**src/rtl/nx_stream_arbiter.sv**
```systemverilog
// Merges the four inbound mesh links of an nx_node through per-direction FIFOs into one tagged stream.
// Build option NX_ARB_ROUND_ROBIN_EN selects round-robin; the default build uses fixed priority N > E > S > W.
module nx_stream_arbiter #(
  parameter int STREAM_WIDTH = 32,
  parameter int FIFO_DEPTH   = 2
) (
  input  logic                    clk_i,
  input  logic                    rst_i,
  input  logic [STREAM_WIDTH-1:0] ib_north_data_i,
  input  logic                    ib_north_valid_i,
  output logic                    ib_north_ready_o,
  input  logic [STREAM_WIDTH-1:0] ib_east_data_i,
  input  logic                    ib_east_valid_i,
  output logic                    ib_east_ready_o,
  input  logic [STREAM_WIDTH-1:0] ib_south_data_i,
  input  logic                    ib_south_valid_i,
  output logic                    ib_south_ready_o,
  input  logic [STREAM_WIDTH-1:0] ib_west_data_i,
  input  logic                    ib_west_valid_i,
  output logic                    ib_west_ready_o,
  output logic [STREAM_WIDTH-1:0] arb_data_o,
  output logic [1:0]              arb_dir_o,
  output logic                    arb_valid_o,
  input  logic                    arb_ready_i,
  output logic                    idle_o
);

  localparam int PTR_W = $clog2(FIFO_DEPTH);
  localparam int CNT_W = PTR_W + 1;
  localparam logic [CNT_W-1:0] DEPTH_CNT = CNT_W'(FIFO_DEPTH);

  logic [STREAM_WIDTH-1:0] in_data [4];
  logic [3:0]              in_valid;
  logic [3:0]              ready;
  logic [3:0]              push;
  logic [3:0]              pop;
  logic [3:0]              nonempty;
  logic [STREAM_WIDTH-1:0] mem [4][FIFO_DEPTH];
  logic [PTR_W-1:0]        wr_ptr [4];
  logic [PTR_W-1:0]        rd_ptr [4];
  logic [CNT_W-1:0]        count [4];
  logic [CNT_W-1:0]        count_next [4];
  logic                    advance;
  logic                    grant_any;
  logic [1:0]              grant_dir;

  assign in_data[0] = ib_north_data_i;
  assign in_data[1] = ib_east_data_i;
  assign in_data[2] = ib_south_data_i;
  assign in_data[3] = ib_west_data_i;
  assign in_valid   = {ib_west_valid_i, ib_south_valid_i, ib_east_valid_i, ib_north_valid_i};

  assign ib_north_ready_o = ready[0];
  assign ib_east_ready_o  = ready[1];
  assign ib_south_ready_o = ready[2];
  assign ib_west_ready_o  = ready[3];

  // The slot may take a new word when it is empty or being drained this cycle.
  assign advance = !arb_valid_o || arb_ready_i;
  assign idle_o  = !(|nonempty) && !arb_valid_o;

  always_comb begin
    for (int d = 0; d < 4; d++) begin
      nonempty[d] = (count[d] != '0);
    end
  end

`ifdef NX_ARB_ROUND_ROBIN_EN
  logic [1:0] last_grant;
  logic [1:0] cand;

  always_comb begin
    grant_any = 1'b0;
    grant_dir = 2'd0;
    cand      = 2'd0;
    // Search wraps from the direction after the last grant; i == 4 revisits last_grant itself.
    for (int i = 1; i <= 4; i++) begin
      cand = last_grant + 2'(i);
      if (!grant_any && nonempty[cand]) begin
        grant_any = 1'b1;
        grant_dir = cand;
      end
    end
  end
`else
  always_comb begin
    grant_any = 1'b0;
    grant_dir = 2'd0;
    for (int i = 3; i >= 0; i--) begin
      if (nonempty[i]) begin
        grant_any = 1'b1;
        grant_dir = 2'(i);
      end
    end
  end
`endif

  always_comb begin
    for (int d = 0; d < 4; d++) begin
      push[d]       = in_valid[d] && ready[d];
      pop[d]        = advance && grant_any && (grant_dir == 2'(d));
      count_next[d] = count[d] + CNT_W'(push[d]) - CNT_W'(pop[d]);
    end
  end

  always_ff @(posedge clk_i) begin
    for (int d = 0; d < 4; d++) begin
      if (push[d]) begin
        mem[d][wr_ptr[d]] <= in_data[d];
      end
    end
  end

  always_ff @(posedge clk_i or negedge rst_i) begin
    if (!rst_i) begin
      for (int d = 0; d < 4; d++) begin
        count[d]  <= '0;
        wr_ptr[d] <= '0;
        rd_ptr[d] <= '0;
      end
      ready       <= 4'b0000;
      arb_valid_o <= 1'b0;
      arb_data_o  <= '0;
      arb_dir_o   <= 2'd0;
`ifdef NX_ARB_ROUND_ROBIN_EN
      last_grant  <= 2'd3;
`endif
    end else begin
      // Ready reflects the occupancy after this edge, so a popped full FIFO reopens one cycle later.
      for (int d = 0; d < 4; d++) begin
        count[d] <= count_next[d];
        ready[d] <= (count_next[d] < DEPTH_CNT);
        if (push[d]) begin
          wr_ptr[d] <= wr_ptr[d] + PTR_W'(1);
        end
        if (pop[d]) begin
          rd_ptr[d] <= rd_ptr[d] + PTR_W'(1);
        end
      end
      if (advance) begin
        arb_valid_o <= grant_any;
        if (grant_any) begin
          arb_data_o <= mem[grant_dir][rd_ptr[grant_dir]];
          arb_dir_o  <= grant_dir;
        end
      end
`ifdef NX_ARB_ROUND_ROBIN_EN
      if (advance && grant_any) begin
        last_grant <= grant_dir;
      end
`endif
    end
  end

  // A link must never present a word while its ready is low: that word would be silently lost.
  for (genvar d = 0; d < 4; d++) begin : g_drop_chk
    a_no_drop: assert property (@(posedge clk_i) disable iff (!rst_i) !(in_valid[d] && !ready[d]));
  end

endmodule
```
**config.mk**
```make
export PLATFORM = asap7
export DESIGN_NAME = nx_stream_arbiter
export DESIGN_NICKNAME = d
export VERILOG_FILES = /design/src/rtl/nx_stream_arbiter.sv
export SDC_FILE = /design/constraint.sdc
export NUM_CORES = 1
export LEC_CHECK = 0
export BUFFER_PORTS_ARGS = -buffer_cell BUFx2_ASAP7_75t_R
export CORE_MARGIN = 2.5
export CORE_UTILIZATION = 54
export CORNER = WC
export CTS_BUF_LIST = BUFx16f_ASAP7_75t_R
export CTS_CLUSTER_SIZE = 8
export DETAILED_ROUTE_END_ITERATION = 7
export GPL_ROUTABILITY_DRIVEN = 0
export GPL_TIMING_DRIVEN = 1
export PLACE_DENSITY_LB_ADDON = 0.3
export SLEW_MARGIN = 10
export SYNTH_ARGS = -nofsm -noshare
export SYNTH_HDL_FRONTEND = slang
export SYNTH_SLANG_ARGS = --single-unit
export TNS_END_PERCENT = 10
```
**constraint.sdc**
```tcl
# times in ps, capacitances in fF
create_clock -name clk_i -period 430 [get_ports clk_i]
set_clock_uncertainty 20 [all_clocks]
set_input_delay 21.5 -clock clk_i [delete_from_list [all_inputs] [get_ports clk_i]]
set_output_delay 21.5 -clock clk_i [all_outputs]
set_load 1 [all_outputs]
```
# Word level (Yosys, flattened, before mapping)
# Memory sizes are Yosys's and may differ from the RTL's.
# Index checks and enable logic that the tools add are counted.
# word_totals
ff_bits	55
latchBits	0
ramBits	256
mem_bits_ro	0
input_bits	135
word_cells	110
n_memories	1
# classes
n_addsub	16
n_mul	0
n_div	0
n_lt_le_gt_ge	14
n_eq_ne	3
shift	0
mux	30
bitwise_logic	6
reduce_logical	24
# memory_table
memory	words	width	read_ports	rd_clocked_by_memory_dff	write_ports	line_no	rtl
mem	4	64	1	0	4	38	logic [STREAM_WIDTH-1:0] mem [4][FIFO_DEPTH];
# ops
operator	count
2-to-1 mux 64 bit	4
2-to-1 mux 32 bit	7
demux 32 bit (select 1 bit)	4
logical AND 1 bit	14
greater-or-equal comparator 2 bit (second input constant)	5
2-to-1 mux 1 bit	10
NOT 1 -> 2 bit	5
adder 1 bit (second input constant)	8
adder 2 x 1 -> 2 bit	4
< comparator 2 x 1 -> 1 bit (second input constant)	4
< comparator 2 bit (second input constant)	4
2-to-1 mux 2 bit	4
nonzero test 2 bit	4
subtractor 2 x 1 -> 2 bit	4
equality test 2 bit (second input constant)	2
OR reduction 4 bit	1
greater-or-equal comparator 3 bit (second input constant)	1
NOT 2 -> 3 bit	1
binary-select mux 1 bit (select 2 bit)	1
equality test 2 x 1 -> 1 bit (second input constant)	1
zero test 1 bit	2
zero test 2 bit	1
AND reduction 2 bit	1
logical OR 1 bit	1

# Depth between registers and ports, before layout
# Gate-level depths: netlist (run 1).
# depth
ltp_word	13
depth_mapped	9
ltp_nobuf	5

# Worst setup path after synthesis (run 1)
# No wires, ideal clock.
# synth_path
path_kind	register -> register
from	register count[0] in the netlist's numbering
to	register arb_data_o[10]
setup_time_ps	11.2
arrival_time_ps	461.4
required_time_ps	398.8
setup_slack_ps	-62.6
stages_incl_launch_ff	9
synth_period_minus_slack_ps	492.6
cell_sequence	DFFASRHQNx1 NAND2x1 BUFx2 BUFx2 BUFx2 OA211x2 AOI221x1 AO221x1 AO31x2
# synth_via
elab_chain_len	13
elab_cells_between_ends	19
# synth_rtl
element	line_no	rtl
start: declaration	41	logic [CNT_W-1:0] count [4];
start signal: indexed assignment	131	count[d] <= count_next[d];
nonzero test 2 bit (*)	64	nonempty[d] = (count[d] != '0);
2-to-1 mux 2 bit (4 in a row)	90	if (nonempty[i]) begin
NOT 2 -> 3 bit (not written as such)	143	arb_data_o <= mem[grant_dir][rd_ptr[grant_dir]];
binary-select mux 1 bit (select 2 bit)	143	
2-to-1 mux 1 bit (not written as such) (2 in a row)	143	
NOT 1 -> 2 bit (not written as such)	143	
2-to-1 mux 32 bit (not written as such) (3 in a row)	143	
end signal: assignment	143	
end: declaration	21	output logic [STREAM_WIDTH-1:0] arb_data_o,
# Every way passes the cells marked *; elsewhere a longest branch is shown, timed or not. The select of a mux whose other input is x is not followed.
# A chain may end at the register's enable or synchronous reset.

# Worst setup path in the final report (run 1)
# layout_path
from	register count[7] in the netlist's numbering
to	register arb_data_o[10]
# layout_via
elab_chain_len	10
elab_cells_between_ends	13
# layout_rtl
element	line_no
nonzero test 2 bit (*)	64
2-to-1 mux 2 bit	90
NOT 2 -> 3 bit (not written as such)	143
binary-select mux 1 bit (select 2 bit)	143
2-to-1 mux 1 bit (not written as such) (2 in a row)	143
NOT 1 -> 2 bit (not written as such)	143
2-to-1 mux 32 bit (not written as such) (3 in a row)	143
# Marked as above.

==> results of run 1 <==
[synthesized netlist by cell type]
library cell and count:
OR2x2_ASAP7_75t_R 2, OA31x2_ASAP7_75t_R 1, TIEHIx1_ASAP7_75t_R 1, AND5x1_ASAP7_75t_R 2
XNOR2x2_ASAP7_75t_R 11, OR4x1_ASAP7_75t_R 68, DFFASRHQNx1_ASAP7_75t_R 55, BUFx3_ASAP7_75t_R 12
NOR3x1_ASAP7_75t_R 3, BUFx4f_ASAP7_75t_R 1, AOI221x1_ASAP7_75t_R 99, XOR2x2_ASAP7_75t_R 4
AO31x2_ASAP7_75t_R 32, INVx1_ASAP7_75t_R 44, BUFx2_ASAP7_75t_R 136, AOI21x1_ASAP7_75t_R 4
AND4x1_ASAP7_75t_R 4, NOR2x1_ASAP7_75t_R 293, OA21x2_ASAP7_75t_R 7, AND2x2_ASAP7_75t_R 8
OR3x1_ASAP7_75t_R 7, DFFHQNx1_ASAP7_75t_R 256, OR5x1_ASAP7_75t_R 1, NAND2x1_ASAP7_75t_R 12
BUFx6f_ASAP7_75t_R 6, OAI21x1_ASAP7_75t_R 33, AO21x1_ASAP7_75t_R 258, OA211x2_ASAP7_75t_R 100
AND3x1_ASAP7_75t_R 8, NAND3x1_ASAP7_75t_R 1, AO221x1_ASAP7_75t_R 35
[registers in the layout (all words and copies together), names as in the netlist]
register,count
mem,256
arb_data_o,32
count,8
rd_ptr,4
ready,4
wr_ptr,4
arb_dir_o,2
arb_valid_o,1
[metrics by stage]
stage / utilization, % / hold slack [ps] / setup slack [ps] / instance area [um2]
floorplan: - / -26.7 / -56.4 / 224
global placement: 60.0 / 2.79 / -50.0 / 242
detailed placement: 60.0 / 3.29 / -51.8 / 242
CTS: 70.9 / -68.9 / -44.0 / 286
global route: 73.5 / 1.20 / -59.4 / 297
finish: 73.5 / 2.26 / -56.2 / 297
[power groups by stage]
| stage | registers (mW) | clock network (mW) | logic (mW) |
|---|---|---|---|
| 2_1_floorplan | 1.54 | 0 | 1.79 |
| 3_3_place_gp | 1.60 | 0 | 2.11 |
| 3_5_place_dp | 1.60 | 0 | 2.14 |
| 4_1_cts | 1.59 | 0.863 | 2.32 |
| 5_1_grt | 1.61 | 0.890 | 2.51 |
| 6_report | 1.59 | 0.864 | 2.41 |
[layout by cell type (no fill, tap or decap), drive strengths merged, types with 3 or more instances in the layout]
cell	instances
BUF	875
NOR2	293
AO21	258
DFFHQN	256
OA211	100
AOI221	99
OR4	68
INV	61
DFFASRHQN	55
TIEHI	55
AO221	35
OAI21	33
AO31	32
NAND2	12
XNOR2	11
AND2	8
AND3	8
OA21	7
OR3	7
XOR2	4
AOI21	4
AND4	4
NOR3	3
[final timing paths]
path,end,cells after the start
max in group asynchronous,rd_ptr[1],7
min in group asynchronous,arb_data_o[14],6
hold reg to reg,mem[0][2],2
setup reg to reg,arb_data_o[10],6
hold / removal,wr_ptr[3],4
setup / recovery,arb_data_o[10],6
[kinds of logic (layout without fill, tap and decap cells)]
group,count (synthesis),in the layout,share of synthesized area (%)
XOR/XNOR,15,15,1.09
flip-flops,311,311,43.2
AO/OA/AOI/OAI,569,569,32.7
other,1,55,0.0198
buffers and inverters,199,936,6.27
AND/OR/NAND/NOR,409,409,16.8
[layout make-up]
cell class	count	area, um2
multi-input cells	993	112
well taps	148	4.32
fillers	1869	107
inverters	44	1.92
repair buffers	830	64.9
tie cells	55	2.41
flip-flops and latches	311	95.5
clock buffers	45	14.4
clock inverters	17	0.948
[routing by layer]
metal	GRT usage (%)	up-vias	wire length, um
M2	20.8	9789	1930
M5	3.27	0	269
M7	0	-	0
M4	3.23	201	569
M3	23.5	1102	3240
M6	0	0	0
M1	-	6963	-
[worst min-delay path, stage by stage]
cell                 delay, ps
BUFx2_ASAP7_75t_R           21
BUFx2_ASAP7_75t_R           29
NAND2x1_ASAP7_75t_R         29
XOR2x2_ASAP7_75t_R          47
[timing repair]
item / in CTS / in global routing
resized for setup: 21 / 14
pin swaps: 2 / 5
setup endpoints to repair: 41 / 61
hold buffers: 385 / 138
hold endpoints to repair: 324 / 91
setup buffers: 1 / 0
==> results.toml, run 1 <==
[power]
pwr_cell_area_mw_per_mm2 = 16400
p_seq_share_pct = 32.7
max-vdd-ir-drop_v = 0.00625
p_int_mw = 3.12
p_sw_share_pct = 35.9
pwr-share-clk_pct = 17.8
switchingPower_mw = 1.75
power_mw = 4.87
cellLeakagePower_nw = 3400
combPwrFrac_pct = 49.6

[final_layout]
area_growth_pct = 34.1
layout-drive-gt1-share_pct = 45.8
layoutNonFillerInstCount = 2443
nNetsFinal = 2414
insertedDiodeCount = 0

[synthesis]
synthDominantAreaCellType = "DFFHQNx1_ASAP7_75t_R"
postSynthAreaPerCell_um2 = 0.147
post_synth_instance_area_um2 = 221
syn-instance-count = 1504
netlist_top_cells_area = "DFFHQNx1_ASAP7_75t_R (34%), NOR2x1_ASAP7_75t_R (12%), AO21x1_ASAP7_75t_R (10%), DFFASRHQNx1_ASAP7_75t_R (9.4%), AOI221x1_ASAP7_75t_R (9.1%)"
synthDistinctLibCells = 31
number_of_flip_flops_and_latches_in_the_synthesized_netlist = 311
ys_seq_area_share_pct = 43.2
ys.warnings.count = 1
synth.top_cell.area_share_pct = 33.7

[job]
max_cap_violations = 0

[clock_network]
ctsLongestPathBuffers = 3
numCtsBuffers = 44
cts.htree.levels = 2
tritoncts = "done"
clkTransAtPathRegs_ps = 15
clk_root_buffer_cell = "BUFx16f_ASAP7_75t_R"
clock_latency_ps = 107
clkSinkCount = 311

[timing]
setup-tns-final_ps = -1759
report.final.setup_viol = 41
timing.final.crit_share_pct = 113
post-route-min-period_ps = 486
timing.final.ws_setup_ps = -56.2
maxSlewViolCount = 0
report.final.hold_viol_count = 0
timing_worst_slew_pin_value_ps = 164
fmaxAchievable_mhz = 2060
grt_setup_unrepaired = "true"
max_slew_headroom_pct = 48.7

[drt]
routed_wire_length_per_instance_um = 2.46
detailedRoute.firstPassIterationCount = 5
drc = 0
detailroute.via_count = 18100
drt_wl_total_mm = 6.01
detail_route.vias_per_cell = 7.39
drt_iter0_markers = 473
drt.antenna.violating_nets = 0

[grt]
gr-total-overflow = 0
wire_length_of_the_first_global_routing_pass_mm = 8.72
grt_pass1_vias = 16500
grt_start_max_net_pins = 58
gr-usage-all-layers_pct = 10.5

[setup_path]
top_fanout_value_on_the_critical_path = 40
timing_worst_setup_path_type = "reg2reg"
timing.critical_path.buf_inv = 2
critical_path_required_ps = 500
endpoint_kind = "flip-flop"
arrival_time_at_the_worst_endpoint_ps = 556
worst_path_largest_cell_delay_ps = 100
worst_r2r_startpoint = "count[7]"
timing.critical_path.max_delay_family = "simple AND/OR/NAND/NOR gates"
critPathLaunch = "count[7]"
worst_path_max_delay_cell = "DFFASRHQNx1_ASAP7_75t_R"
flop2flop_setup_slack_ps = -56
critical_path_cell_sequence = "AND2x2, BUFx2, BUFx10, AOI221x1, OR4x1, AO31x2"
crit_path_start_kind = "flip-flop"

[outcome]
status = "finished, violations left"
violations_in_the_final_reports = "negative setup slack"

[die]
initial_core_util_pct = 54.8
boundaryPins = 175
placeableCoreArea_um2 = 404
die-width_um = 25.2
core.rowCount = 74
dieHeight_um = 25.2
die_area_um2 = 637

[placed_design]
port_buffers = 174
dp.final_hpwl_mm = 4.19
placedCellCount = 1857

[hold_path]
worst_hold_check_path_type = "in2reg"
hp-start = "ib_north_valid_i"
Power figures use the tool's default switching activity.
==> run 2, diff against run 1 <==
--- a/config.mk
+++ b/config.mk
@@ -5,13 +5,13 @@
 export SDC_FILE = /design/constraint.sdc
 export NUM_CORES = 1
 export LEC_CHECK = 0
-export BUFFER_PORTS_ARGS = -buffer_cell BUFx2_ASAP7_75t_R
 export CORE_MARGIN = 2.5
-export CORE_UTILIZATION = 54
+export CORE_UTILIZATION = 57
 export CORNER = WC
 export CTS_BUF_LIST = BUFx16f_ASAP7_75t_R
 export CTS_CLUSTER_SIZE = 8
 export DETAILED_ROUTE_END_ITERATION = 7
+export DONT_BUFFER_PORTS = 1
 export GPL_ROUTABILITY_DRIVEN = 0
 export GPL_TIMING_DRIVEN = 1
 export PLACE_DENSITY_LB_ADDON = 0.3
==> run 2 against run 1 <==
Net effect:
- the run still ends with negative setup slack unresolved
- non-clock buffer count fell by 37
- worst hold slack improved by 0.11 ps
- core utilization rose by 3.6 points
- routed wire length rose by 4.1%
- final area fell by 0.65%
- count of clock-buffer cells in the layout did not move
- via count rose by 2.2%
==> results.toml, run 2 (same netlist as run 1, synthesis figures left out) <==
[setup_path]
top_fanout_value_on_the_critical_path = 29
critical_path_required_ps = 497
arrival_time_at_the_worst_endpoint_ps = 555
flop2flop_setup_slack_ps = -57
crit_path_start_kind = "flip-flop"
endpoint_kind = "flip-flop"
timing_worst_setup_path_type = "reg2reg"

[drt]
drt.antenna.violating_nets = 0
drt_iter0_markers = 473
detailedRoute.firstPassIterationCount = 4
routed_wire_length_per_instance_um = 2.61
drc = 0
detail_route.vias_per_cell = 7.69
drt_wl_total_mm = 6.26
detailroute.via_count = 18500

[final_layout]
seq_area_um2 = 95.5
largest_register_ff_count = 256
nNetsFinal = 2377
layoutNonFillerInstCount = 2401
multiInputGateArea_um2 = 113
layout-drive-gt1-share_pct = 45.1
most-common-layout-cells = "BUFx2_ASAP7_75t_R (707), NOR2x1_ASAP7_75t_R (292), AO21x1_ASAP7_75t_R (257)"
area_growth_pct = 33.2
number_of_fill_cells = 1708
fin_util_pct = 77.2
insertedDiodeCount = 0
finish.instance_area_um2 = 295
mostFrequentLayoutCell = "BUFx2_ASAP7_75t_R"

[clock_network]
ctsLongestPathBuffers = 3
cts.htree.levels = 2
clkSinkCount = 311
clk_root_buffer_cell = "BUFx16f_ASAP7_75t_R"
numCtsBuffers = 44
tritoncts = "done"
clkTransAtPathRegs_ps = 15
clock_latency_ps = 105

[placed_design]
dp.final_hpwl_mm = 4.16
post_dp_cell_area_um2 = 229
port_buffers = 0
placedCellCount = 1681
place_ws_ps = -61.1

[timing]
max_slew_headroom_pct = 45.8
maxSlewViolCount = 0
grt_setup_unrepaired = "true"
report.final.hold_viol_count = 0
fmaxAchievable_mhz = 2050
timing.final.ws_setup_ps = -57.2
timing.final.crit_share_pct = 113
report.final.setup_viol = 41
post-route-min-period_ps = 487
timing_worst_slew_pin_value_ps = 173

[grt]
gr-usage-all-layers_pct = 11.0
busiest_layer = "M3"
grt_use_m2_pct = 21.4
grt_start_max_net_pins = 56
use_m4_pct = 3.87
grt_util_m3_pct = 24.4
grt_pass1_vias = 15700
gr-total-overflow = 0
wire_length_of_the_first_global_routing_pass_mm = 8.66

[die]
initial_core_util_pct = 57.9
die-width_um = 24.7
die_area_um2 = 610
dieHeight_um = 24.7
boundaryPins = 175
placeableCoreArea_um2 = 382
core.rowCount = 72

[outcome]
violations_in_the_final_reports = "negative setup slack"
status = "finished, violations left"

[hold_path]
worst_hold_check_path_type = "in2reg"

[job]
max_cap_violations = 0

[power]
max-vdd-ir-drop_v = 0.00704
pwr_cell_area_mw_per_mm2 = 16700
power_mw = 4.93
cellLeakagePower_nw = 3400
==> run 2: power by group <==
group          switching, mW  total [mW]  internal, mW
sequential             0.271        1.58          1.31
combinational           1.21        2.49          1.28
clock                  0.293       0.854         0.561
==> run 2: path summary, 6_finish.rpt <==
kind / end / depth (start not counted) / startpoint
max: arb_data_o[7] / 8 / count[1]
min: mem[2][56] / 4 / ib_south_valid_i
max reg2reg: arb_data_o[7] / 8 / count[1]
min reg2reg: mem[2][42] / 2 / mem[2][42]
max in group asynchronous: wr_ptr[2] / 5 / rst_i
min in group asynchronous: arb_data_o[8] / 5 / rst_i
==> run 2: cell type report <==
type	count	share of cell area [%]
multi-input combinational	993	38.2
sequential	311	32.4
timing repair buffer	793	21.4
clock buffer	45	4.90
tap	144	1.42
tie	55	0.816
inverter	44	0.653
clock inverter	16	0.237
==> run 2: through the flow <==
step	hold WS, ps	setup TNS, ps
after floorplan	-26.7	-1979
after global placement	-22.5	-1961
after detailed placement	-22.7	-1993
after CTS	-95.0	-2245
after global routing	1.89	-2318
final	2.37	-1904
==> run 2: worst max-delay path: stages, from the launching register on <==
cell and delay, ps:
DFFASRHQNx1_ASAP7_75t_R 104, BUFx3_ASAP7_75t_R 43, NAND2x2_ASAP7_75t_R 26, BUFx3_ASAP7_75t_R 44, BUFx10_ASAP7_75t_R 45, OA211x2_ASAP7_75t_R 50
AOI221x1_ASAP7_75t_R 26, OR4x1_ASAP7_75t_R 68, AO31x2_ASAP7_75t_R 31
==> run 2: metal layers <==
metal	share of wire (%)	up-vias	wire, um
M7	0	-	0
M6	0	0	0
M4	11	231	669
M1	-	6887	-
M2	31	10000	1950
M3	53	1324	3340
M5	4.7	2	296
==> run 2: timing repair <==
item,4_1_cts,5_1_grt
hold buffers,352,289
cloned,4,2
endpoints found under the setup margin,43,80
setup buffers,5,7
pin swaps,2,15
hold endpoints to repair,328,177
==> run 3, diff against run 2 <==
--- a/config.mk
+++ b/config.mk
@@ -14,7 +14,7 @@
 export DONT_BUFFER_PORTS = 1
 export GPL_ROUTABILITY_DRIVEN = 0
 export GPL_TIMING_DRIVEN = 1
-export PLACE_DENSITY_LB_ADDON = 0.3
+export PLACE_DENSITY = 0.75
 export SLEW_MARGIN = 10
 export SYNTH_ARGS = -nofsm -noshare
 export SYNTH_HDL_FRONTEND = slang
==> run 3 against run 2 <==
Net effect:
- the run still ends with negative setup slack unresolved
- setup slack got worse by 9.0 ps
- combinational power fell by 2%
- critical path depth did not move
- count of clock-buffer cells in the layout unchanged
- clock power about the same
- sequential power about the same
- cell count fell by 0.33%
- via count is 0.85% lower
- largest power group unchanged
==> results.toml, run 3 (same netlist as run 1, synthesis figures left out) <==
[power]
max-vdd-ir-drop_v = 0.00654
pwr_cell_area_mw_per_mm2 = 16600
cellLeakagePower_nw = 3390

[drt]
wl_m3_mm = 3.34
routed_wire_length_per_instance_um = 2.61
detailroute.wirelength.m4_um = 629
drt_wl_total_mm = 6.25
drt.antenna.violating_nets = 0
detailedRoute.firstPassIterationCount = 4
detailroute.via_count = 18300
wl_m2_mm = 1.96
drc = 0
detail_route.vias_per_cell = 7.65
drt_iter0_markers = 541

[outcome]
violations_in_the_final_reports = "negative setup slack"
status = "finished, violations left"

[hold_path]
worstHoldEndpoint = "count[7]"
hp-start = "arb_ready_i"
worst_hold_check_path_type = "in2reg"
min_delay_path_depth = 4

[die]
boundaryPins = 175
die_area_um2 = 610
core.rowCount = 72
placeableCoreArea_um2 = 382
die-width_um = 24.7
initial_core_util_pct = 57.9
dieHeight_um = 24.7

[grt]
grt_pass1_vias = 15600
gr-usage-all-layers_pct = 11.0
grt_start_max_net_pins = 56
gr-total-overflow = 0
wire_length_of_the_first_global_routing_pass_mm = 8.58

[final_layout]
mostFrequentLayoutCell = "BUFx2_ASAP7_75t_R"
layoutNonFillerInstCount = 2393
area_growth_pct = 32.8
most-common-layout-cells = "BUFx2_ASAP7_75t_R (690), NOR2x1_ASAP7_75t_R (293), AO21x1_ASAP7_75t_R (257)"
nNetsFinal = 2370
insertedDiodeCount = 0
largest_register_ff_count = 256
layout-drive-gt1-share_pct = 44.7
finish.instance_area_um2 = 294

[setup_path]
crit_path_start_kind = "flip-flop"
timing_worst_setup_path_type = "reg2reg"
depth_of_the_most_critical_reg_to_reg_path = 8
flop2flop_setup_slack_ps = -66
timing.critical_path.max_delay_family = "buffers and inverters"
worst_path_max_delay_cell = "DFFASRHQNx1_ASAP7_75t_R"
worst_path_largest_cell_delay_ps = 113
timing.critical_path.buf_inv = 3
critical_path_cell_sequence = "BUFx6f, NAND2x2, BUFx3, BUFx5, OA211x2, AOI221x1, OR4x1, AO31x2"
critical_path_required_ps = 499
top_fanout_value_on_the_critical_path = 22
arrival_time_at_the_worst_endpoint_ps = 565
endpoint_kind = "flip-flop"
worstReg2RegEnd = "arb_data_o[11]"
worst-path-stages = 8
worst_r2r_startpoint = "count[3]"

[clock_network]
clkTransAtPathRegs_ps = 14
ctsLongestPathBuffers = 3
numCtsBuffers = 44
clkSinkCount = 311
clock_latency_ps = 104
tritoncts = "done"
cts.htree.levels = 2
clk_root_buffer_cell = "BUFx16f_ASAP7_75t_R"

[timing]
fmaxAchievable_mhz = 2020
post-route-min-period_ps = 496
report.final.hold_viol_count = 0
timing_worst_slew_pin_value_ps = 165
report.final.setup_viol = 42
timing.final.ws_setup_ps = -66.2
maxSlewViolCount = 0
grt_setup_unrepaired = "true"
max_slew_headroom_pct = 48.4
timing.final.crit_share_pct = 115

[placed_design]
placedCellCount = 1686
port_buffers = 0
dp.final_hpwl_mm = 4.16
post_dp_cell_area_um2 = 231

[job]
max_cap_violations = 0
==> run 3: power breakdown <==
part | switching (mW) | total (mW) | leakage (nW) | internal [mW]
clock network | 0.294 | 0.855 | 324 | 0.561
registers | 0.274 | 1.59 | 908 | 1.31
logic | 1.19 | 2.45 | 2160 | 1.25
==> run 3: per-stage QoR <==
| stage | TNS, ps | worst slack, ps | power (mW) | utilization, % | hold WS, ps |
|---|---|---|---|---|---|
| CTS | -2067 | -58.6 | 4.74 | 71.2 | -96.5 |
| finish | -2134 | -66.2 | 4.89 | 76.9 | 6.62 |
| global route | -2363 | -68.4 | 5.03 | 76.9 | 3.33 |
| floorplan | -1979 | -56.4 | 3.33 | - | -26.7 |
| global placement | -1775 | -51.8 | 3.68 | 60.3 | -22.4 |
| detailed placement | -1855 | -54.4 | 3.71 | 60.3 | -22.3 |
==> run 3: layout make-up <==
type | instances | area [um2]
Clock buffer | 45 | 14.4
Sequential cell | 311 | 95.5
Inverter | 44 | 1.92
Tap cell | 144 | 4.20
Fill cell | 1726 | 88.2
Clock inverter | 15 | 0.656
Tie cell | 55 | 2.41
Multi-Input combinational cell | 993 | 112
Timing Repair Buffer | 786 | 62.6
==> run 3: what timing repair did <==
action / in CTS / in global routing
pin swaps: 6 / 3
setup buffers: 3 / 0
hold endpoints to repair: 330 / 185
hold buffers: 352 / 291
endpoints found under the setup margin: 42 / 68
cloned: 0 / 1
==> run 3: worst max path at each step <==
stage / from / end / slack (ps)
after detailed placement: count[3] / arb_data_o[23] / -54
after floorplan: count[0] / arb_data_o[10] / -56
after global placement: count[3] / arb_data_o[23] / -52
after CTS: count[3] / arb_data_o[25] / -59
after global routing: count[3] / arb_data_o[11] / -68
final: count[3] / arb_data_o[11] / -66
==> run 3: worst min-delay path, delay by kind of cell <==
| kind | cells | cell delay, ps |
|---|---|---|
| and+or+nand+nor | 2 | 62 |
| AOI/OAI and AO/OA | 1 | 42 |
| buffers and inverters | 1 | 24 |
==> run 3: per-layer routing <==
layer  vias up  global-route usage, %
M2        9996                   21.2
M5           9                   4.36
M1        6873                      -
M4         209                   3.85
M3        1212                   23.8
M6           2                      0
M7           -                      0
